`config.mk`:
```
export PLATFORM = ihp-sg13g2
export DESIGN_NAME = cordic_scheduler
export DESIGN_NICKNAME = d
export VERILOG_FILES = /design/src/rtl/cordic_scheduler.sv
export SDC_FILE = /design/constraint.sdc
export NUM_CORES = 1
export LEC_CHECK = 0
export ABC_CLOCK_PERIOD_IN_PS = 4100
export BUFFER_PORTS_ARGS = -buffer_cell sg13g2_buf_4
export CAP_MARGIN = 5
export CORE_ASPECT_RATIO = 1.75
export CORE_MARGIN = 17
export CORE_UTILIZATION = 59
export DETAILED_ROUTE_END_ITERATION = 10
export PLACE_DENSITY = 0.82
export SYNTH_ARGS = -nofsm -noshare
export SYNTH_HDL_FRONTEND = slang
export SYNTH_SLANG_ARGS = --single-unit
```
`constraint.sdc`:
```
create_clock -name Sys_clk -period 4.1 [get_ports Sys_clk]
set_clock_uncertainty 0.1 [all_clocks]
set_input_delay 1.025 -clock Sys_clk [delete_from_list [all_inputs] [get_ports Sys_clk]]
set_output_delay 1.025 -clock Sys_clk [all_outputs]
set_load 0.02 [all_outputs]
```
`src/rtl/cordic_scheduler.sv`:
```
`default_nettype none
// ============================================================================
// Module      : cordic_scheduler
// Description : Time-multiplexes one shared sine CORDIC across NUM_VOICES
//               phase accumulators, one pass over all voices per Syn_tick.
// Revision    : 1.0 - initial release
// ============================================================================
module cordic_scheduler #(
    parameter int                 NUM_VOICES = 4,
    parameter int                 TIMEOUT    = 64,
    parameter logic signed [31:0] PI_VAL     = 32'sh0003_243E,
    parameter logic signed [31:0] PI2_VAL    = 32'sh0006_487E
) (
    input  logic                      Sys_clk,
    input  logic                      Sch_rst_n,
    input  logic                      Syn_tick,
    input  logic                      Cfg_we,
    input  logic [2:0]                Cfg_addr,
    input  logic [31:0]               Cfg_inc,
    input  logic                      Cfg_en,
    input  logic                      Cfg_sync,
    output logic                      Cordic_start,
    output logic [31:0]               Cordic_phase,
    input  logic                      Cordic_done,
    input  logic [31:0]               Cordic_wave,
    output logic [32*NUM_VOICES-1:0]  Wave_bus,
    output logic                      Frame_done,
    output logic                      Busy,
    output logic                      Overrun,
    output logic                      Timeout_err
);

    localparam int              AW     = $clog2(NUM_VOICES);
    localparam int              TW     = $clog2(TIMEOUT + 1);
    localparam logic [AW-1:0]   LAST_V = AW'(NUM_VOICES - 1);
    localparam logic [AW:0]     NV     = (AW + 1)'(NUM_VOICES);
    localparam logic [TW-1:0]   T_LAST = TW'(TIMEOUT - 1);

    typedef enum logic [2:0] {
        S_IDLE  = 3'd0,
        S_ISSUE = 3'd1,
        S_WAIT  = 3'd2,
        S_STORE = 3'd3,
        S_DONE  = 3'd4
    } state_t;

    state_t                 state_q, state_d;
    logic [AW-1:0]          v_q, v_d;
    logic [TW-1:0]          timer_q, timer_d;
    logic [31:0]            phase_q [NUM_VOICES];
    logic [31:0]            inc_q   [NUM_VOICES];
    logic [31:0]            wave_q  [NUM_VOICES];
    logic [NUM_VOICES-1:0]  en_q;
    logic [31:0]            cphase_q;
    logic                   overrun_q;
    logic                   timeout_q;

    logic                   w_timeout;
    logic [AW-1:0]          w_addr;
    logic                   w_addr_ok;
    logic [31:0]            w_sum;
    logic [31:0]            w_next_phase;

    // Non-power-of-two voice counts leave holes in the address space; ignore them.
    assign w_addr    = Cfg_addr[AW-1:0];
    assign w_addr_ok = ({1'b0, w_addr} < NV);

    generate
        if (AW < 3) begin : g_addr_unused
            logic w_addr_unused;
            assign w_addr_unused = ^Cfg_addr[2:AW];
        end
    endgenerate

    assign w_sum        = phase_q[v_q] + inc_q[v_q];
    assign w_next_phase = ($signed(w_sum) > PI_VAL) ? (w_sum - PI2_VAL) : w_sum;

    always_ff @(posedge Sys_clk or negedge Sch_rst_n) begin
        if (!Sch_rst_n) begin
            state_q <= S_IDLE;
            v_q     <= '0;
            timer_q <= '0;
        end else begin
            state_q <= state_d;
            v_q     <= v_d;
            timer_q <= timer_d;
        end
    end

    always_comb begin
        state_d   = state_q;
        v_d       = v_q;
        timer_d   = timer_q;
        w_timeout = 1'b0;
        case (state_q)
            S_IDLE: begin
                if (Syn_tick) begin
                    state_d = S_ISSUE;
                    v_d     = '0;
                end
            end
            S_ISSUE: begin
                timer_d = '0;
                state_d = en_q[v_q] ? S_WAIT : S_STORE;
            end
            S_WAIT: begin
                if (Cordic_done) begin
                    state_d = S_STORE;
                end else if (timer_q == T_LAST) begin
                    w_timeout = 1'b1;
                    state_d   = S_STORE;
                end else begin
                    timer_d = timer_q + TW'(1);
                end
            end
            S_STORE: begin
                if (v_q == LAST_V) begin
                    state_d = S_DONE;
                end else begin
                    v_d     = v_q + AW'(1);
                    state_d = S_ISSUE;
                end
            end
            S_DONE: begin
                state_d = S_IDLE;
                v_d     = '0;
            end
            default: state_d = S_IDLE;
        endcase
    end

    assign Busy         = (state_q != S_IDLE);
    assign Frame_done   = (state_q == S_DONE);
    assign Cordic_start = (state_q == S_ISSUE) && en_q[v_q];
    assign Cordic_phase = Cordic_start ? phase_q[v_q] : cphase_q;
    assign Overrun      = overrun_q;
    assign Timeout_err  = timeout_q;

    always_ff @(posedge Sys_clk or negedge Sch_rst_n) begin
        if (!Sch_rst_n) begin
            en_q      <= '0;
            cphase_q  <= '0;
            overrun_q <= 1'b0;
            timeout_q <= 1'b0;
            for (int i = 0; i < NUM_VOICES; i++) begin
                phase_q[i] <= '0;
                inc_q[i]   <= '0;
                wave_q[i]  <= '0;
            end
        end else begin
            if (Syn_tick && (state_q != S_IDLE)) begin
                overrun_q <= 1'b1;
            end
            if (w_timeout) begin
                timeout_q <= 1'b1;
            end
            if (Cordic_start) begin
                cphase_q <= phase_q[v_q];
            end
            if ((state_q == S_ISSUE) && !en_q[v_q]) begin
                wave_q[v_q] <= '0;
            end
            // A voice disabled while its request is outstanding drops the result.
            if ((state_q == S_WAIT) && (state_d == S_STORE)) begin
                if (!en_q[v_q]) begin
                    wave_q[v_q] <= '0;
                end else if (Cordic_done) begin
                    wave_q[v_q] <= Cordic_wave;
                end
            end
            if ((state_q == S_STORE) && en_q[v_q]) begin
                phase_q[v_q] <= w_next_phase;
            end
            // Placed last so a sync write overrides a same-edge accumulator update.
            if (Cfg_we && w_addr_ok) begin
                inc_q[w_addr] <= Cfg_inc;
                en_q[w_addr]  <= Cfg_en;
                if (Cfg_sync) begin
                    phase_q[w_addr] <= '0;
                end
            end
        end
    end

    generate
        for (genvar g = 0; g < NUM_VOICES; g++) begin : g_wave
            assign Wave_bus[32*g +: 32] = wave_q[g];
        end
    endgenerate

endmodule
`default_nettype wire

```
-- Word level (Yosys, flattened, before mapping)
Index checks and enable logic that the tools add are counted.
- add/sub/neg operators: 4
- multiply operators: 0
- div/mod/pow operators: 0
- magnitude comparators: 8
- equality and inequality tests: 11
- shift operators: 0
- mux-type cells: 42
- bitwise gates (word level): 7
- reduce and logical (&&, ||, !) cells: 15
- operators by type and width (cell ; number):
    128-bit two-way mux ; 7
    128-bit AND ; 3
    128-bit bitwise mux ; 3
    32-bit two-way mux ; 8
    128-bit NOT ; 2
    32-bit binary-select mux with 2-bit select ; 2
    32-bit demux with 2-bit select ; 2
    32-bit adder ; 1
    32-bit by 19-bit > comparator with 1-bit output, second input constant ; 1
    32-bit by 19-bit subtractor with 32-bit output, second input constant ; 1
    7-bit two-way mux ; 2
    7-bit one-hot mux with 2 select lines ; 1
    3-bit two-way mux ; 4
    3-bit one-hot mux with 4 select lines ; 1
    3-bit by 2-bit equality test with 1-bit output, second input constant ; 3
    1-bit logical AND ; 8
    2-bit != test, second input constant ; 4
    7-bit by 1-bit adder with 7-bit output, second input constant ; 1
    7-bit by 6-bit equality test with 1-bit output, second input constant ; 1
    3-bit >= comparator, second input constant ; 2
    2-bit by 3-bit less-than comparator with 1-bit output, second input constant ; 2
    3-bit by 1-bit less-than comparator with 1-bit output, second input constant ; 2
    1-bit two-way mux ; 6
    2-bit NOT with 3-bit output ; 2
    15 further kinds ; 18
- register bits: 434
- latch bits: 0
- RAM bits: 0
- memory bits (read-only): 0
- input port bits: 74
- output and inout port bits: 165
- logic and storage cells: 106
- memories kept: 0

-- Longest topological paths before layout
Gate-level depths: netlist (run 1).
- word-level depth: 12
- mapped depth: 26
- gate-level depth less buffers: 15

-- Worst setup path before layout (run 1)
OpenSTA, ideal clock, no wires.
- path kind: register -> register
- from: register v_q[1]
- to: register phase_q[108] (netlist bit)
- arrival: 2.967 ns
- required time: 3.862 ns
- setup slack: 0.895 ns
- cell stages (with the launch flop): 26
- buffers on the path: 11
- period minus slack after synthesis: 3.205 ns
- path through: dfrbpq_1 > buf_16 > buf_16 > mux4_1 > buf_2 > xnor2_1 > buf_2 > or4_1 > buf_1 > nor4_2 > nand4_1 > buf_2 > and3_1 > a22oi_1 > buf_2 > mux2_1 > a21o_1 > a221oi_1 > buf_4 > a21oi_2 > buf_8 > buf_16 > a21o_1 > and2_1 > buf_1 > a221oi_1
- cells in the longest elaborated chain, start to end: 12
- elaborated cells on any way between the ends: 24
- those cells by class: add/sub (2); order compare (3); mux (15); bitwise (2); reduce/logical (2)
- RTL lines (what ; line ; text):
    start, declared ; 48 ; logic [AW-1:0] v_q, v_d;
    start signal, assigned ; 85 ; v_q <= v_d;
    2-bit NOT with 3-bit output (implied by the code) ; 75, 172 ;
    32-bit binary-select mux with 2-bit select ; 75 ; assign w_sum = phase_q[v_q] + inc_q[v_q];
    32-bit two-way mux (implied by the code) (2 in a row) ; 75 ;
    32-bit adder ; 75 ;
    32-bit by 19-bit subtractor with 32-bit output or 32-bit by 19-bit > comparator with 1-bit output (tied branches) ; 76 ; assign w_next_phase = ($signed(w_sum) > PI_VAL) ? (w_sum - PI2_VAL) : w_sum;
    32-bit two-way mux ; 76 ;
    128-bit bitwise mux ; 172 ; phase_q[v_q] <= w_next_phase;
    128-bit two-way mux (*) ; 171 ; if ((state_q == S_STORE) && en_q[v_q]) begin
    128-bit AND (no line) ; n/a ;
    128-bit two-way mux ; 178 ; if (Cfg_sync) begin
    128-bit two-way mux (*) ; 175 ; if (Cfg_we && w_addr_ok) begin
    end signal, assigned by index ; 172 ;
    end, declared ; 50 ; logic [31:0] phase_q [NUM_VOICES];
Every way passes the cells marked *; elsewhere a longest branch is shown, timed or not. The select of a mux whose other input is x is not followed.
A chain may end at the register's enable or synchronous reset.

-- Worst setup path in the final report (run 1)
- from: register v_q[1]
- to: register phase_q[58] (netlist bit)
Same word-level chain as after synthesis.

==> results of run 1 <==
-- through the flow --
step           TNS (ps)  utilization [%]  worst slack [ps]  instance area (um2)  std cells
6_report              0             69.1               152                48200       2616
5_1_grt            -349             69.1             -79.4                48200       2616
2_1_floorplan         0                -               895                41700       2238
4_1_cts               0             68.7              7.09                47900       2585
3_3_place_gp      -42.8             64.4             -13.5                44900       2517
3_5_place_dp       -405             64.4              -102                44900       2517
-- registers in the layout, summed over array words and instances (netlist names) --
signal / cells
Timeout_err: 1
en_q: 4
Overrun: 1
inc_q: 128
v_q: 2
timer_q: 7
state_q: 3
phase_q: 128
Wave_bus: 128
cphase_q: 32
-- what timing repair did --
item                       in CTS  in global routing
gates resized for setup         2                  5
setup buffers                   2                 32
pin swaps                       1                 13
setup endpoints to repair      15                120
cloned                          0                  0
hold endpoints to repair        0                  0
-- how the worst max path moves through the flow --
stage                             startpoint                endpoint  slack, ps  cells after the start
final                     v_q[1]$_DFFE_PN0P_   phase_q[58]$_DFF_PN0_        150                     20
after global routing      v_q[1]$_DFFE_PN0P_   phase_q[66]$_DFF_PN0_        -80                     23
after global placement    v_q[0]$_DFFE_PN0P_   phase_q[34]$_DFF_PN0_        -10                     19
after floorplan           v_q[1]$_DFFE_PN0P_  phase_q[108]$_DFF_PN0_        890                     25
after CTS                 v_q[0]$_DFFE_PN0P_   phase_q[34]$_DFF_PN0_          7                     19
after detailed placement  v_q[0]$_DFFE_PN0P_   phase_q[66]$_DFF_PN0_       -100                     19
-- metal layers --
metal / GRT usage (%) / vias to the layer above / share of wire [%]
Metal5: 0 / - / 0.085
Metal4: 3.02 / 13 / 12
Metal3: 17.5 / 1197 / 37
Metal2: 36.7 / 9394 / 51
Metal1: - / 8997 / -
-- final cells by class --
class	instances	share of cell area [%]
flip-flops and latches	434	44.1
clock buffers	66	6.21
inverters	33	0.372
multi-input cells	1518	36.9
repair buffers	565	12.5
-- layout by cell type, fill, tap and decap left out, types with 14 or more instances in the layout --
cell type  count
nand2b_1      17
dfrbpq_1     433
and2_1        42
nor3_1        46
xor2_1        31
a221oi_1      70
nor4_1        17
and3_1        18
buf_4        247
nand2_1      325
o21ai_1      228
buf_2         18
nor2_1       122
nand4_1       18
buf_16        66
a21oi_1       98
inv_1         33
buf_1        294
nor2b_1       15
a22oi_1       14
mux2_1       166
nand3_1       65
a21o_1        20
or2_1         24
mux4_1        65
xnor2_1       56
-- critical path, cell delays in order (launching register included) --
cell and delay (ps):
dfrbpq_1 210, buf_8 120, buf_8 100, buf_1 160
mux4_1 360, xor2_1 180, nand3_1 240, nor4_1 210
a22oi_1 210, a21o_1 210, a22oi_1 170, buf_1 120
mux2_1 180, a21o_1 120, a221oi_1 140, buf_1 210
a221oi_1 160, buf_1 120, xnor2_1 130, buf_8 110
a221oi_1 210
-- cell families after synthesis --
group	share of synthesized area, %
DFF	50.9
xor gates and xnor gates	3.03
AOI/OAI and AO/OA	10.7
and+or+nand+nor	15.7
buffers and inverters	6.47
muxes	13.2
==> impl_metrics.env, run 1 <==
export IMPL_area_growth_syn_to_layout_pct=15.6
export IMPL_finalCriticalPeriod_ps=3950
export IMPL_r2r_end="phase_q[58]$_DFF_PN0_"
export IMPL_synth_yosys_seq_area_share_pct=50.9
export IMPL_criticalPathCategory="flop to flop"
export IMPL_ioPinCount=239
export IMPL_min_path_cells=1
export IMPL_dr_wl_metal3_um=36300
export IMPL_hold_viol_final=0
export IMPL_chipHeight_um=386
export IMPL_clock_path_buffers=3
export IMPL_netlist_area_um2=41700
export IMPL_synth_flop_cell="dfrbpq_1"
export IMPL_fillCellCount=2966
export IMPL_cts_tree="done"
export IMPL_drc=0
export IMPL_first_global_vias=18426
export IMPL_cts_hold_fix_buffers=0
export IMPL_ff2ff_setup_slack_ps=150
export IMPL_holdCritStartpoint="timer_q[6]$_DFFE_PN0P_"
export IMPL_wirelength_um=97500
export IMPL_synthDistinctLibCells=36
export IMPL_drt_initial_drc_count=1844
export IMPL_yosysWarnings=1
export IMPL_fp_dieW_um=235
export IMPL_cts_sinks=434
export IMPL_synth_seq_cells=434
export IMPL_drv_cap=0
export IMPL_drv_fanout=0
export IMPL_cts_root_buffer="buf_16"
export IMPL_fin_nets=2690
export IMPL_dp_hpwl_um=74900
export IMPL_synth_area_per_cell_um2=18.6
export IMPL_cts_buffers=64
export IMPL_drt_first_pass_iters=5
export IMPL_overflow=0
export IMPL_clock_latency_ps=290
export IMPL_required_ps=4110
export IMPL_num_tap_cells=0
export IMPL_max_freq_mhz=253
export IMPL_synth_area_leaders="dfrbpq_1, mux2_1, mux4_1, nand2_1, o21ai_1"
export IMPL_synth_common_cells="dfrbpq_1, nand2_1, o21ai_1"
export IMPL_drive_above_1_share_pct=13.8
export IMPL_hold_ws_ps=179
export IMPL_ff_latch_area_um2=21300
export IMPL_initial_core_util_pct=59.8
export IMPL_setup_viol=0
export IMPL_slew_headroom_pct=70.0
export IMPL_fp_dieArea_um2=90700
export IMPL_yosysMostFrequentCell="dfrbpq_1"
export IMPL_tightest_slew_ps=753
export IMPL_vias=19601
export IMPL_rows=92
export IMPL_crit_fanout=8
export IMPL_worstPathArrival_ps=3960
export IMPL_gp_congestion=0.551
export IMPL_routed_via_density=7.49
export IMPL_status="complete, no violations"
export IMPL_wl_metal4_um=11700
export IMPL_finalCritPeriodShare_pct=96.3
export IMPL_grt_use_total_pct=13.8
export IMPL_routedWlPerCell_um=37.3
export IMPL_htreeDepth=3
export IMPL_grt_max_degree=9
export IMPL_place_port_buffers=237
export IMPL_path_clk_slew_ps=20
export IMPL_slew_violations=0
export IMPL_reg2reg_from="v_q[1]$_DFFE_PN0P_"
export IMPL_synth_top_area_cell="dfrbpq_1"
export IMPL_hold_path_class="flop to flop"
export IMPL_synth_top_area_share_pct=50.9
export IMPL_synth_cells=2238
export IMPL_ff2ff_path_depth=20
export IMPL_multi_input_comb_area_um2=17800
export IMPL_critPathCaptureType="flop"
export IMPL_wl_metal2_um=49500
export IMPL_antenna_found_initial=1
export IMPL_synth_fp_nets=2312
export IMPL_grt_pass1_wl_um=144000
export IMPL_ant_nets=0
export IMPL_diodes=0
export IMPL_startpoint_type="flop"
export IMPL_core_area_um2=69800
export IMPL_min_to="timer_q[6]$_DFFE_PN0P_"
Power of run 1 is not shown: default switching activity piles up to over one toggle a cycle in this logic, so the estimate is an artifact.
==> inputs of run 2 (changes only) <==
--- a/config.mk
+++ b/config.mk
@@ -13,6 +13,7 @@
 export CORE_UTILIZATION = 59
 export DETAILED_ROUTE_END_ITERATION = 10
 export PLACE_DENSITY = 0.82
+export SETUP_SLACK_MARGIN = 0.5
 export SYNTH_ARGS = -nofsm -noshare
 export SYNTH_HDL_FRONTEND = slang
 export SYNTH_SLANG_ARGS = --single-unit
==> impl_metrics.env, run 2 (synthesized netlist as in run 1, its figures left out) <==
export IMPL_clock_latency_ps=290
export IMPL_cts_sinks=434
export IMPL_fp_dieArea_um2=90700
export IMPL_finalCriticalPeriod_ps=3650
export IMPL_critPathCaptureType="flop"
export IMPL_routedWlPerCell_um=37.0
export IMPL_ant_nets=0
export IMPL_critical_path_top_delay_family="simple AND/OR/NAND/NOR gates"
export IMPL_routed_via_density=7.38
export IMPL_rows=92
export IMPL_num_tap_cells=0
export IMPL_max_freq_mhz=274
export IMPL_status="complete, no violations"
export IMPL_required_ps=4150
export IMPL_cts_tree="done"
export IMPL_chipHeight_um=386
export IMPL_ff2ff_path_depth=21
export IMPL_core_area_um2=69800
export IMPL_antenna_found_initial=1
export IMPL_drc=0
export IMPL_mostFrequentLayoutCells="dfrbpq_1, buf_1, nand2_1"
export IMPL_grt_use_total_pct=14.1
export IMPL_wirelength_um=102000
export IMPL_slew_headroom_pct=69.0
export IMPL_slowest_stage="mux4_1"
export IMPL_fin_util_pct=71.8
export IMPL_fillCellCount=2778
export IMPL_place_port_buffers=237
export IMPL_multi_input_comb_area_um2=18000
export IMPL_wl_metal4_um=14700
export IMPL_cts_root_buffer="buf_16"
export IMPL_dr_wl_metal3_um=37100
export IMPL_path_buf_inv=6
export IMPL_dp_hpwl_um=74900
export IMPL_min_path_cells=1
export IMPL_worstPathCellList="buf_8 > buf_4 > mux4_1 > buf_1 > nor2_2 > nor3_1 > nor4_1 > nor3_2 > a221oi_1 > a21oi_2 > nor4_2 > buf_1 > and4_1 > nand4_1 > a221oi_1 > buf_2 > mux2_1 > nor3_2 > xnor2_1 > buf_2 > a21oi_1"
export IMPL_cp_startpoint="v_q[1]$_DFFE_PN0P_"
export IMPL_setup_slack_ps=450
export IMPL_clock_path_buffers=3
export IMPL_gp_congestion=0.551
export IMPL_htreeDepth=3
export IMPL_drt_first_pass_iters=5
export IMPL_crit_cells=21
export IMPL_ff_latch_area_um2=21300
export IMPL_drv_cap=0
export IMPL_first_global_vias=18993
export IMPL_crit_fanout=7
export IMPL_top_layer_used="Metal5"
export IMPL_cts_buffers=64
export IMPL_ioPinCount=239
export IMPL_path_clk_slew_ps=20
export IMPL_fp_dieW_um=235
export IMPL_final_common_cell="dfrbpq_1"
export IMPL_grt_max_degree=9
export IMPL_vias=20274
export IMPL_finalCritPeriodShare_pct=89.0
export IMPL_diodes=0
export IMPL_setup_viol=0
export IMPL_worstPathArrival_ps=3700
export IMPL_slew_violations=0
export IMPL_drv_fanout=0
export IMPL_wl_metal2_um=49700
export IMPL_grt_pass1_wl_um=148000
export IMPL_overflow=0
export IMPL_criticalPathCategory="flop to flop"
export IMPL_drt_initial_drc_count=1955
export IMPL_area_growth_syn_to_layout_pct=20.1
export IMPL_hold_path_class="flop to flop"
export IMPL_hold_viol_final=0
export IMPL_max_stage_delay_ps=340
export IMPL_holdCritStartpoint="timer_q[6]$_DFFE_PN0P_"
export IMPL_cts_hold_fix_buffers=0
export IMPL_initial_core_util_pct=59.8
export IMPL_dpl_worst_slack_ps=-102
export IMPL_fin_nets=2821
export IMPL_startpoint_type="flop"
export IMPL_tightest_slew_ps=776
export IMPL_grt_setup_unrepaired="true"
export IMPL_drive_above_1_share_pct=17.5
export IMPL_reg2reg_from="v_q[1]$_DFFE_PN0P_"
## run 2: worst paths after layout
| check | to | slack (ps) |
|---|---|---|
| max | phase_q[123]$_DFF_PN0_ | 450 |
| min | timer_q[6]$_DFFE_PN0P_ | 180 |
| max reg2reg | phase_q[123]$_DFF_PN0_ | 450 |
| min reg2reg | timer_q[6]$_DFFE_PN0P_ | 180 |
| max in group asynchronous | inc_q[91]$_DFFE_PN0P_ | 1960 |
| min in group asynchronous | inc_q[10]$_DFFE_PN0P_ | 1060 |
## run 2: metrics by stage
stage	hold slack (ps)	TNS [ps]	std cells	cell area (um2)
5_1_grt	192	0	2747	50100
3_3_place_gp	170	-42.8	2517	44900
2_1_floorplan	160	0	2238	41700
3_5_place_dp	170	-405	2517	44900
6_report	179	0	2747	50100
4_1_cts	179	0	2678	49000
## run 2: area by class of cell
type / count / area share [%]
inverters: 33 / 0.359
clock buffers: 66 / 5.98
multi-input cells: 1518 / 36.0
repair buffers: 696 / 15.3
flip-flops and latches: 434 / 42.4
## run 2: metal layers
metal | vias up | GRT usage (%)
Metal4 | 19 | 3.96
Metal3 | 1347 | 17.8
Metal2 | 9634 | 36.9
Metal1 | 9274 | -
Metal5 | - | 0
## run 2: timing repair
item | 4_1_cts | 5_1_grt
setup buffers | 95 | 69
resized for setup | 43 | 84
endpoints found under the setup margin | 154 | 137
hold endpoints to repair | 0 | 0
pin swaps | 33 | 81
Power of run 2 is left out for the same reason.
==> inputs of run 3 (changes only) <==
--- a/config.mk
+++ b/config.mk
@@ -5,6 +5,7 @@
 export SDC_FILE = /design/constraint.sdc
 export NUM_CORES = 1
 export LEC_CHECK = 0
+export ABC_AREA = 1
 export ABC_CLOCK_PERIOD_IN_PS = 4100
 export BUFFER_PORTS_ARGS = -buffer_cell sg13g2_buf_4
 export CAP_MARGIN = 5
@@ -14,6 +15,7 @@
 export DETAILED_ROUTE_END_ITERATION = 10
 export PLACE_DENSITY = 0.82
 export SETUP_SLACK_MARGIN = 0.5
+export SLEW_MARGIN = 20
 export SYNTH_ARGS = -nofsm -noshare
 export SYNTH_HDL_FRONTEND = slang
 export SYNTH_SLANG_ARGS = --single-unit
==> impl_metrics.env, run 3 <==
export IMPL_slew_headroom_pct=69.5
export IMPL_synthDistinctLibCells=34
export IMPL_wirelength_um=96200
export IMPL_routed_via_density=7.11
export IMPL_clock_path_buffers=3
export IMPL_synth_top_area_cell="dfrbpq_1"
export IMPL_tightest_slew_ps=764
export IMPL_synth_flop_cell="dfrbpq_1"
export IMPL_leakagePower_nw=1480
export IMPL_drc=0
export IMPL_wl_metal4_um=11300
export IMPL_path_buf_inv=15
export IMPL_synth_common_cells="dfrbpq_1, nand2_1, o21ai_1"
export IMPL_dr_wl_metal3_um=37200
export IMPL_synth_top_area_share_pct=54.4
export IMPL_required_ps=4170
export IMPL_max_stage_delay_ps=220
export IMPL_hold_viol_final=0
export IMPL_synth_fp_nets=2556
export IMPL_cts_root_buffer="buf_16"
export IMPL_routedWlPerCell_um=31.6
export IMPL_drt_first_pass_iters=5
export IMPL_mostFrequentLayoutCells="dfrbpq_1, buf_1, o21ai_1"
export IMPL_placement_cell_area_um2=43300
export IMPL_path_clk_slew_ps=20
export IMPL_synth_area_leaders="dfrbpq_1, o21ai_1, nand2_1, a22oi_1, nor2_1"
export IMPL_drv_cap=0
export IMPL_htreeDepth=3
export IMPL_drt_initial_drc_count=2035
export IMPL_final_common_cell="dfrbpq_1"
export IMPL_synth_yosys_seq_area_share_pct=54.4
export IMPL_rows=89
export IMPL_crit_top_cell="nand2_2"
export IMPL_yosysWarnings=1
export IMPL_vias=21636
export IMPL_synth_seq_cells=434
export IMPL_crit_fanout=7
export IMPL_slowest_stage="dfrbpq_2"
export IMPL_synth_area_per_cell_um2=15.7
export IMPL_worstPathArrival_ps=4050
export IMPL_drv_fanout=0
export IMPL_drive_above_1_share_pct=19.7
export IMPL_grt_setup_unrepaired="true"
export IMPL_overflow=0
export IMPL_min_path_cells=2
export IMPL_fp_dieArea_um2=85600
export IMPL_crit_cells=44
export IMPL_area_growth_syn_to_layout_pct=23.4
export IMPL_cts_tree="done"
export IMPL_initial_core_util_pct=59.9
export IMPL_grt_max_degree=9
export IMPL_hold_path_class="flop to flop"
export IMPL_fp_dieW_um=229
export IMPL_diodes=0
export IMPL_wl_metal2_um=47500
export IMPL_finalCriticalPeriod_ps=3980
export IMPL_synth_cells=2482
export IMPL_slew_violations=0
export IMPL_antenna_found_initial=0
export IMPL_criticalPathCategory="flop to flop"
export IMPL_grt_use_total_pct=13.9
export IMPL_chipHeight_um=374
export IMPL_top_layer_used="Metal5"
export IMPL_finalCritPeriodShare_pct=97.1
export IMPL_powerDensity_nw_per_um2=442
export IMPL_ff2ff_path_depth=44
export IMPL_dp_hpwl_um=69900
export IMPL_vdd_drop_max_uv=14100
export IMPL_netlist_area_um2=39100
export IMPL_p_total_mw=21.3
export IMPL_ioPinCount=239
export IMPL_max_freq_mhz=251
export IMPL_first_global_vias=19595
export IMPL_grt_pass1_wl_um=142000
export IMPL_clock_latency_ps=290
export IMPL_status="complete, no violations"
export IMPL_critPathCaptureType="flop"
export IMPL_cts_sinks=434
export IMPL_post_route_cell_area_um2=48200
export IMPL_tns_ps=0
export IMPL_startpoint_type="flop"
export IMPL_fin_nets=3116
export IMPL_place_port_buffers=237
export IMPL_critical_path_top_delay_family="simple AND/OR/NAND/NOR gates"
export IMPL_ant_nets=0
export IMPL_hold_ws_ps=188
export IMPL_setup_viol=0
export IMPL_cts_buffers=64
export IMPL_core_area_um2=65200
export IMPL_num_tap_cells=0
export IMPL_gp_congestion=0.501
export IMPL_yosysMostFrequentCell="dfrbpq_1"
==> run 3: power breakdown <==
part           internal, mW  switching (mW)  total, mW
clock                  2.34            1.24       3.58
sequential             7.72           0.632       8.35
combinational          3.73            5.64       9.37
total                  13.8            7.51       21.3
==> run 3: tightest hold or removal path, cell delays in order (launching register included) <==
cell,delay [ps]
dfrbpq_1,170
nand2_1,40
o21ai_1,40
==> run 3: path summary, 6_finish.rpt <==
kind	start	endpoint	slack, ps
max	v_q[1]$_DFFE_PN0P_	phase_q[59]$_DFF_PN0_	120
min reg2reg	inc_q[46]$_DFFE_PN0P_	inc_q[46]$_DFFE_PN0P_	190
max reg2reg	v_q[1]$_DFFE_PN0P_	phase_q[59]$_DFF_PN0_	120
min	inc_q[46]$_DFFE_PN0P_	inc_q[46]$_DFFE_PN0P_	190
min in group asynchronous	Sch_rst_n	inc_q[82]$_DFFE_PN0P_	980
max in group asynchronous	Sch_rst_n	Wave_bus[90]$_DFF_PN0_	2010
==> run 3: kinds of logic after synthesis <==
group	Yosys count	synth area share (%)
compound gates	807	20.2
xor+xnor	39	1.45
buf+inv	350	6.54
flops	434	54.4
mux	1	0.0464
simple gates	851	17.3
==> run 3: final cells by class <==
class | count | area [um2]
flip-flops and latches | 434 | 21300
multi-input cells | 1698 | 15800
fillers | 2623 | 17000
clock buffers | 66 | 2990
inverters | 161 | 938
repair buffers | 683 | 7180
==> run 3: metrics by stage <==
| stage | std cells | util (%) | setup WS, ps |
|---|---|---|---|
| 4_1_cts | 2997 | 72.4 | 367 |
| 3_5_place_dp | 2857 | 66.3 | -14.8 |
| 5_1_grt | 3042 | 73.9 | -122 |
| 3_3_place_gp | 2857 | 66.3 | 148 |
| 6_report | 3042 | 73.9 | 120 |
| 2_1_floorplan | 2482 | - | 803 |
==> run 3: what timing repair did <==
action                                  4_1_cts  5_1_grt
endpoints found under the hold margin         0        0
endpoints found under the setup margin      145      144
pin swaps                                    42       53
hold buffers                                  0        0
gates resized for setup                      85      129
gates cloned                                  0        0
setup buffers                                74       45
==> run 3: layer usage <==
metal | global-route usage [%] | up-vias
Metal2 | 36.8 | 10247
Metal1 | - | 9891
Metal3 | 18.7 | 1475
Metal5 | 0 | -
Metal4 | 1.82 | 23
No activity file was read; power rests on OpenSTA's default activity.
